$ cat config.mk
export PLATFORM = asap7
export DESIGN_NAME = show_select
export DESIGN_NICKNAME = d
export VERILOG_FILES = /design/src/rtl/show_select_pkg.sv /design/src/rtl/show_dwell_timer.sv /design/src/rtl/show_select.sv
export SDC_FILE = /design/constraint.sdc
export NUM_CORES = 1
export LEC_CHECK = 0
export BUFFER_PORTS_ARGS = -buffer_cell BUFx2_ASAP7_75t_R
export CAP_MARGIN = 10
export CORE_ASPECT_RATIO = 1.5
export CORE_MARGIN = 2
export CORE_UTILIZATION = 52
export CORNER = BC
export DETAILED_ROUTE_END_ITERATION = 12
export PLACE_DENSITY_LB_ADDON = 0.2
export SYNTH_ARGS = -nofsm -noshare
export SYNTH_HDL_FRONTEND = slang
export SYNTH_SLANG_ARGS = --single-unit
$ cat constraint.sdc
# times in ps, capacitances in fF
create_clock -name clk -period 300 [get_ports clk]
set_input_delay 0 -clock clk [delete_from_list [all_inputs] [get_ports clk]]
set_output_delay 0 -clock clk [all_outputs]
set_load 1 [all_outputs]
$ cat src/rtl/show_select_pkg.sv
// show_select_pkg: shared constants, action encoding and channel
// wrap helper for the show_select display selector.
package show_select_pkg;

   localparam logic MODE_MANUAL = 1'b0;
   localparam logic MODE_AUTO   = 1'b1;

   localparam int DEF_WIDTH = 16;
   localparam int DEF_NCH   = 4;
   localparam int DEF_SELW  = 2;
   localparam int DEF_DWELL = 50000000;
   localparam int DEF_CNTW  = 26;

   // What the selector does at the coming edge, highest priority first.
   typedef enum logic [1:0] {
      ACT_HOLD,
      ACT_STEP,
      ACT_AUTO,
      ACT_MANUAL
   } act_e;

   // Next channel index with wrap from nch-1 back to 0.
   function automatic int unsigned wrap_inc(
      input int unsigned ch,
      input int unsigned nch
   );
      return (ch + 1 >= nch) ? 0 : ch + 1;
   endfunction

endpackage

$ cat src/rtl/show_dwell_timer.sv
// show_dwell_timer: auto-rotate dwell counter.
// Ports: clk, rst_n (sync, active-low), en (count), clr (restart),
//        tick (1-cycle pulse while the count sits at DWELL-1 and en=1).
module show_dwell_timer #(
   parameter int DWELL = 50000000,
   parameter int CNTW  = 26
) (
   input  logic clk,
   input  logic rst_n,
   input  logic en,
   input  logic clr,
   output logic tick
);

   localparam logic [CNTW-1:0] LAST = CNTW'(DWELL - 1);

   logic [CNTW-1:0] cnt;

   assign tick = en & (cnt == LAST);

   always_ff @(posedge clk) begin
      if (!rst_n) begin
         cnt <= '0;
      end else if (clr) begin
         cnt <= '0;
      end else if (en) begin
         cnt <= tick ? '0 : cnt + 1'b1;
      end
   end

endmodule

$ cat src/rtl/show_select.sv
// show_select: registered NCH-way display selector, manual or auto-rotate,
// with step-button advance and freeze hold.
// Ports: clk, rst_n (sync, active-low), ch_data (NCH packed channels),
//        mode (0 manual / 1 auto), sel_in, step (button level), freeze;
//        out (selected data), cur_ch (shown index), sel_err (bad sel_in).
import show_select_pkg::*;

module show_select #(
   parameter int WIDTH = DEF_WIDTH,
   parameter int NCH   = DEF_NCH,
   parameter int SELW  = DEF_SELW,
   parameter int DWELL = DEF_DWELL,
   parameter int CNTW  = DEF_CNTW
) (
   input  logic               clk,
   input  logic               rst_n,
   input  logic [NCH*WIDTH-1:0] ch_data,
   input  logic               mode,
   input  logic [SELW-1:0]    sel_in,
   input  logic               step,
   input  logic               freeze,
   output logic [WIDTH-1:0]   out,
   output logic [SELW-1:0]    cur_ch,
   output logic               sel_err
);

   logic            step_q;
   logic            step_rise;
   act_e            act;
   logic            tick;
   logic            tmr_en;
   logic            tmr_clr;
   logic            sel_ok;
   logic [SELW-1:0] inc_ch;
   logic [SELW-1:0] nxt;
   logic            nxt_err;
   logic [WIDTH-1:0] nxt_data;

   assign step_rise = step & ~step_q;

   // Conditions are made mutually exclusive so the decoder is one-hot.
   always_comb begin
      act = ACT_MANUAL;
      unique case (1'b1)
         freeze:                          act = ACT_HOLD;
         (!freeze && step_rise):          act = ACT_STEP;
         (!freeze && !step_rise && mode): act = ACT_AUTO;
         default:                         act = ACT_MANUAL;
      endcase
   end

   // The dwell count freezes with the display and restarts on any
   // manual cycle or step, so auto mode always begins with a full dwell.
   assign tmr_en  = (act == ACT_AUTO);
   assign tmr_clr = (act == ACT_STEP) || (act == ACT_MANUAL);

   show_dwell_timer #(
      .DWELL (DWELL),
      .CNTW  (CNTW)
   ) u_dwell (
      .clk   (clk),
      .rst_n (rst_n),
      .en    (tmr_en),
      .clr   (tmr_clr),
      .tick  (tick)
   );

   assign sel_ok = (32'(sel_in) < NCH);
   assign inc_ch = SELW'(wrap_inc(32'(cur_ch), NCH));

   always_comb begin
      nxt     = cur_ch;
      nxt_err = sel_err;
      unique case (act)
         ACT_HOLD: begin
            nxt     = cur_ch;
            nxt_err = sel_err;
         end
         ACT_STEP: begin
            nxt     = inc_ch;
            nxt_err = 1'b0;
         end
         ACT_AUTO: begin
            if (tick) begin
               nxt = inc_ch;
            end
         end
         ACT_MANUAL: begin
            nxt     = sel_ok ? sel_in : '0;
            nxt_err = ~sel_ok;
         end
         default: begin
            nxt     = cur_ch;
            nxt_err = sel_err;
         end
      endcase
   end

   assign nxt_data = ch_data[32'(nxt)*WIDTH +: WIDTH];

   // step_q tracks the button even through reset and freeze, so a
   // button already held when either ends is not a fresh press.
   always_ff @(posedge clk) begin
      step_q <= step;
   end

   always_ff @(posedge clk) begin
      if (!rst_n) begin
         out     <= '0;
         cur_ch  <= '0;
         sel_err <= 1'b0;
      end else if (act != ACT_HOLD) begin
         out     <= nxt_data;
         cur_ch  <= nxt;
         sel_err <= nxt_err;
      end
   end

endmodule

==> flow_summary.json, run 1 <==
{
  "drive_gt1_share_pct": 58.5,
  "cts_buffers": 5,
  "syn_to_final_growth_pct": 42.1,
  "hp-start": "rst_n",
  "cp_max_fo": 33,
  "grt_pass1_wl_mm": 1.65,
  "synth_cell_types": 28,
  "core_um2": 70.9,
  "cts.htree.levels": 2,
  "grt_max_degree": 34,
  "via_per_inst": 6.61,
  "cts_sinks": 45,
  "reg2reg_to": "out[12]$_SDFFE_PN0P_",
  "synth_area_um2": 37.9,
  "yosysWarnings": 1,
  "post-route-drc-count": 0,
  "antenna_cells": 0,
  "rsz0062_at_grt": "no",
  "hold_path_class": "in -> reg",
  "period_needed_ps": 294,
  "ys_top_cells_by_area": "DFFHQNx1 35%, AO221x1 12%, AND2x2 8.8%, AND3x1 8.8%, OA21x2 5.1%",
  "fin_ws_ps": 6.14,
  "worstPathArrival_ps": 336,
  "r2r_setup_slack_ps": 6,
  "yosysSeqAreaShare_pct": 34.6,
  "globalplace.congestion": 0.572,
  "start_util_pct": 53.4,
  "vias": 3721,
  "die_x_um": 11.0,
  "min_delay_path_depth": 3,
  "io_buffers": 88,
  "rows": 38,
  "clockBufferDepth": 2,
  "fin_crit_sh_pct": 98.0,
  "ant_nets": 0,
  "relSlewSlack_pct": 74.5,
  "max_slew.worst_pin.slew_ps": 81.6,
  "first_pass_iters": 4,
  "critPathMaxStageDelay_ps": 47,
  "fin_setup_tns_ps": 0,
  "first_global_vias": 3502,
  "rr_startpoint": "u_dwell.cnt[3]$_SDFFE_PP0P_",
  "place_inst": 450,
  "insertion_delay_ps": 42,
  "ys_ff_latch": 45,
  "crit_top_cell": "OR4x1",
  "cp_slowest_cell": "DFFHQNx1",
  "overflow": 0,
  "whs_endpoint": "cur_ch[1]$_SDFFE_PN0P_",
  "leakagePower_nw": 33.4,
  "worst_r2r_path_depth": 9,
  "required_ps": 342,
  "track_usage_pct": 7.85,
  "max_clock_freq_ghz": 3.40,
  "clk_pin_slew_worst_paths_ps": 31,
  "cp-end-kind": "flop",
  "dp_hpwl_um": 686,
  "wirelength_mm": 1.10,
  "synth_nets": 372,
  "status": "completed",
  "place_ws_ps": 16.0,
  "fin_cells": 563,
  "setup_violations": 0,
  "crit_chain": "OR4x1 > OR3x2 > OR2x2 > OR4x1 > OA211x2 > BUFx3 > AO221x1 > BUFx2 > AND3x1",
  "syn_avg_cell_area_um2": 0.126,
  "cp-startpoint": "u_dwell.cnt[3]$_SDFFE_PP0P_",
  "vdd_drop_max_mv": 2.91,
  "syn_inst": 301,
  "drt-initial-drc-count": 159,
  "pin_count": 90,
  "yosysTopAreaCellShare_pct": 34.6,
  "drv_slew": 0,
  "dieHeight_um": 14.5,
  "clock_skew_ps": 4.07,
  "powerDensity_nw_per_um2": 9720,
  "dieArea_um2": 159,
  "root_buffer": "BUFx2",
  "cts_tree": "done",
  "finalNetCount": 557,
  "maxCapViolCount": 0,
  "wl_per_cell_um": 1.95,
  "crit_path_start_kind": "flop",
  "yosysTopAreaCell": "DFFHQNx1",
  "crit_type": "reg -> reg",
  "final-hold-violation-count": 0
}
## logic make-up (layout without fill, tap and decap cells)
family	count (synthesis)	in the layout	synth area share (%)
buffers and inverters	45	230	7.39
DFF	45	45	34.6
AOI/OAI and AO/OA	64	64	21.5
xor gates and xnor gates	6	6	2.54
and+or+nand+nor	140	141	33.8
other	1	1	0.115
## critical path, delay by kind of cell (launching register included)
kind / cells / cell delay [ps]
flops: 1 / 47
simple gates: 5 / 125
compound gates: 2 / 66
buf+inv: 2 / 47
## sequential cells by signal, summed over array words and instances (netlist names)
name,cells
cur_ch,2
out,16
step_q,1
u_dwell.cnt,26
## placed cells by master, fill, tap and decap left out, drive strengths merged, types with 3 or more instances in the layout
cell | netlist | routed
OR3 | 18 | 18
OR2 | 8 | 8
INV | 24 | 24
AND3 | 39 | 39
OR5 | 3 | 3
OR4 | 10 | 10
BUF | 21 | 206
XOR2 | 4 | 4
AO221 | 32 | 32
OA21 | 19 | 19
NAND2 | 19 | 20
AND2 | 38 | 38
OAI21 | 6 | 6
DFFHQN | 45 | 45
OA211 | 3 | 3
## metrics by stage
step	power, mW	utilization (%)	area, um^2	hold WS (ps)
6_report	0.524	75.9	53.8	4.27
5_1_grt	0.535	75.9	53.8	2.13
4_1_cts	0.517	75.4	53.5	-16.3
3_5_place_dp	0.358	63.9	45.3	5.96
3_3_place_gp	0.357	63.9	45.3	5.76
2_1_floorplan	0.327	-	37.9	-9.20
## cell usage after synthesis
master,instances
OR4x1,10
TIELOx1,1
OA211x2,3
NAND3x1,2
AO21x1,1
BUFx2,18
OR2x2,8
AOI211x1,1
NOR3x1,1
AND4x1,2
NAND2x1,18
OAI21x1,6
BUFx6f,3
OA21x2,19
AO32x1,1
NAND2x2,1
OR3x2,1
DFFHQNx1,45
AND3x1,38
AND2x2,38
AND3x2,1
XNOR2x2,2
XOR2x2,4
AO21x2,1
AO221x1,32
INVx1,24
OR5x1,3
OR3x1,17
## layout make-up
cell class / instances / area, um^2
tie: 1 / 0.0437
clock buffer: 8 / 0.831
timing repair buffer: 198 / 14.5
sequential: 45 / 13.1
multi-input combinational: 211 / 22.1
inverter: 24 / 1.05
fill: 331 / 17.1
tap: 76 / 2.22
## how the worst max path moves through the flow
stage,depth (start not counted),to,slack [ps]
after floorplan,8,u_dwell.cnt[24]$_SDFFE_PP0P_,14
after global placement,8,out[1]$_SDFFE_PN0P_,19
after detailed placement,8,out[0]$_SDFFE_PN0P_,16
after CTS,9,out[0]$_SDFFE_PN0P_,4
after global routing,9,out[0]$_SDFFE_PN0P_,1
final,9,out[12]$_SDFFE_PN0P_,6
## power by group
group / leakage (nW) / switching [mW] / internal, mW / total [mW]
sequential: 7.33 / 0.00405 / 0.236 / 0.240
combinational: 25.4 / 0.0623 / 0.0850 / 0.147
clock: 0.620 / 0.0753 / 0.0612 / 0.137
total: 33.4 / 0.142 / 0.382 / 0.524
## metal layers
layer  wire [um]  global-route usage, %
M6             0                      0
M7             0                      0
M5            66                   3.56
M2           311                   13.0
M3           560                   17.2
M4           158                   4.42
## repair_timing
action	4_1_cts	5_1_grt
resized for setup	0	1
setup buffers	0	0
endpoints found under the hold margin	20	1
hold buffers	101	3
endpoints found under the setup margin	0	16
No activity file was read; power rests on OpenSTA's default activity.
==> inputs of run 2 (changes only) <==
--- a/config.mk
+++ b/config.mk
@@ -11,6 +11,7 @@
 export CORE_MARGIN = 2
 export CORE_UTILIZATION = 52
 export CORNER = BC
+export CTS_BUF_LIST = BUFx4_ASAP7_75t_R
 export DETAILED_ROUTE_END_ITERATION = 12
 export PLACE_DENSITY_LB_ADDON = 0.2
 export SYNTH_ARGS = -nofsm -noshare
==> run 2 against run 1 <==
  * Clock skew fell by 0.66 ps
  * Flip-flop and latch count did not move
  * Combinational power barely moved
  * Core utilization fell by 0.21 points
  * Non-clock buffer count did not move
  * Largest cell class unchanged
  * Register-to-register slack improved by 2 ps
  * Setup slack improved by 1.9 ps
  * Sequential power barely moved
==> flow_summary.json, run 2 (synthesis gave the netlist of run 1 again) <==
{
  "root_buffer": "BUFx4",
  "wl_per_cell_um": 1.97,
  "clk_pin_slew_worst_paths_ps": 20,
  "relSlewSlack_pct": 74.4,
  "swShare_pct": 28.3,
  "drt-initial-drc-count": 164,
  "cts_buffers": 5,
  "cts_sinks": 45,
  "rr_startpoint": "u_dwell.cnt[1]$_SDFFE_PP0P_",
  "leakagePower_nw": 33.2,
  "die_x_um": 11.0,
  "final_cell_mix": "192 x BUFx2, 45 x DFFHQNx1, 38 x AND3x1, 38 x AND2x2, 32 x AO221x1",
  "crit_type": "reg -> reg",
  "rsz0062_at_grt": "no",
  "wirelength_mm": 1.11,
  "crit_path_start_kind": "flop",
  "via_per_inst": 6.69,
  "pwr-share-comb_pct": 29.1,
  "crit_buf_inv": 2,
  "cp-end-kind": "flop",
  "reg2reg_to": "out[0]$_SDFFE_PN0P_",
  "first_pass_iters": 5,
  "max_slew.worst_pin.slew_ps": 82.0,
  "vdd_drop_max_mv": 3.08,
  "syn_to_final_growth_pct": 41.8,
  "antenna_cells": 0,
  "cts.htree.levels": 2,
  "max_clock_freq_ghz": 3.43,
  "dieArea_um2": 159,
  "largest_reg_flops": 26,
  "p_sw_uw": 144,
  "drv_slew": 0,
  "vias": 3768,
  "insertion_delay_ps": 44,
  "critPathMaxStageDelay_ps": 47,
  "first_global_vias": 3521,
  "maxCapViolCount": 0,
  "biggestRegsByFlops": "u_dwell.cnt: 26 flops, out: 16 flops, cur_ch: 2 flops",
  "grt_use_m2_pct": 13.6,
  "cts_tree": "done",
  "largest_register": "u_dwell.cnt",
  "internal_power_uw": 364,
  "globalplace.congestion": 0.572,
  "min_delay_path_depth": 5,
  "busiest_layer": "M3",
  "core_um2": 70.9,
  "total_power_uw": 508,
  "final-hold-violation-count": 0,
  "post-route-drc-count": 0,
  "seq_power_share_pct": 47.2,
  "grt_pass1_wl_mm": 1.69,
  "overflow": 0,
  "clockBufferDepth": 2,
  "worstPathArrival_ps": 335,
  "io_buffers": 88,
  "powerDensity_nw_per_um2": 9460,
  "critPathTopFamily": "simple AND/OR/NAND/NOR gates",
  "track_usage_pct": 8.05,
  "start_util_pct": 53.4,
  "crit_chain": "OR4x1 > OR3x2 > OR2x2 > OR4x1 > OA211x2 > BUFx3 > AO221x1 > BUFx2 > AND3x1",
  "hp-start": "ch_data[18]",
  "drive_gt1_share_pct": 58.5,
  "r2r_setup_slack_ps": 8,
  "pin_count": 90,
  "fin_crit_sh_pct": 97.3,
  "worst_r2r_path_depth": 9,
  "rows": 38,
  "dieHeight_um": 14.5,
  "m4_usage_pct": 4.65,
  "crit_top_cell": "OR4x1",
  "hold_path_class": "in -> reg",
  "cp_slowest_cell": "DFFHQNx1",
  "final_util_pct": 75.7,
  "m3_usage_pct": 17.7,
  "p_clk_share_pct": 23.7,
  "status": "completed",
  "setup_violations": 0,
  "finalNetCount": 557,
  "ant_nets": 0,
  "period_needed_ps": 292,
  "fin_setup_tns_ps": 0,
  "final_common_cell": "BUFx2",
  "grt_max_degree": 34,
  "required_ps": 343,
  "dp_hpwl_um": 686,
  "clock_skew_ps": 3.41,
  "whs_endpoint": "out[2]$_SDFFE_PN0P_",
  "cp_max_fo": 33
}
## run 2: cell types whose count changed in the layout (fill, tap and decap cells not counted), sizes merged
| cell | change |
|---|---|
| INV | +3 |
| BUF | -3 |
## run 2: worst max-delay path by stage
stage                                    to  cells after the start  slack (ps)                        start
2_1_floorplan  u_dwell.cnt[24]$_SDFFE_PP0P_                      8          14  u_dwell.cnt[1]$_SDFFE_PP0P_
5_1_grt                 out[0]$_SDFFE_PN0P_                      9           4  u_dwell.cnt[1]$_SDFFE_PP0P_
3_5_place_dp            out[0]$_SDFFE_PN0P_                      8          16  u_dwell.cnt[1]$_SDFFE_PP0P_
6_report                out[0]$_SDFFE_PN0P_                      9           8  u_dwell.cnt[1]$_SDFFE_PP0P_
4_1_cts                 out[0]$_SDFFE_PN0P_                      9           6  u_dwell.cnt[1]$_SDFFE_PP0P_
3_3_place_gp            out[1]$_SDFFE_PN0P_                      8          19  u_dwell.cnt[1]$_SDFFE_PP0P_
## run 2: final cells by class
class / instances / area [um^2]
Tap cell: 76 / 2.22
Fill cell: 324 / 17.2
Sequential cell: 45 / 13.1
Tie cell: 1 / 0.0437
Inverter: 24 / 1.05
Timing Repair Buffer: 198 / 14.5
Multi-Input combinational cell: 211 / 22.1
Clock inverter: 3 / 0.175
Clock buffer: 5 / 0.510
## run 2: metal layers
metal	routed length [um]	up-vias
M1	-	1453
M2	307	1923
M5	56	0
M4	172	59
M7	0	-
M6	0	0
M3	570	333
## run 2: tightest hold or removal path, stage by stage
cell	delay, ps
BUFx2	10
AND2x2	13
AO221x1	15
BUFx2	12
AND3x1	10
## run 2: power by group through the flow
stage / registers (mW) / clock network [mW] / logic, mW
2_1_floorplan: 0.248 / 0 / 0.0794
5_1_grt: 0.240 / 0.126 / 0.153
3_3_place_gp: 0.248 / 0 / 0.109
3_5_place_dp: 0.248 / 0 / 0.110
4_1_cts: 0.240 / 0.120 / 0.141
6_report: 0.240 / 0.121 / 0.148
## run 2: per-stage QoR
step / worst slack (ps) / hold WS (ps) / area [um^2] / instances
finish: 8.03 / 4.55 / 53.7 / 563
global route: 4.30 / 3.44 / 53.7 / 563
CTS: 6.34 / -16.6 / 53.4 / 560
detailed placement: 16.0 / 5.96 / 45.3 / 450
global placement: 19.4 / 5.76 / 45.3 / 450
floorplan: 13.9 / -9.20 / 37.9 / 301
## run 2: what timing repair did
action                                  CTS  global route
endpoints found under the setup margin    0            16
setup buffers                             0             0
resized for setup                         0             1
endpoints found under the hold margin    20             1
hold buffers                            102             2
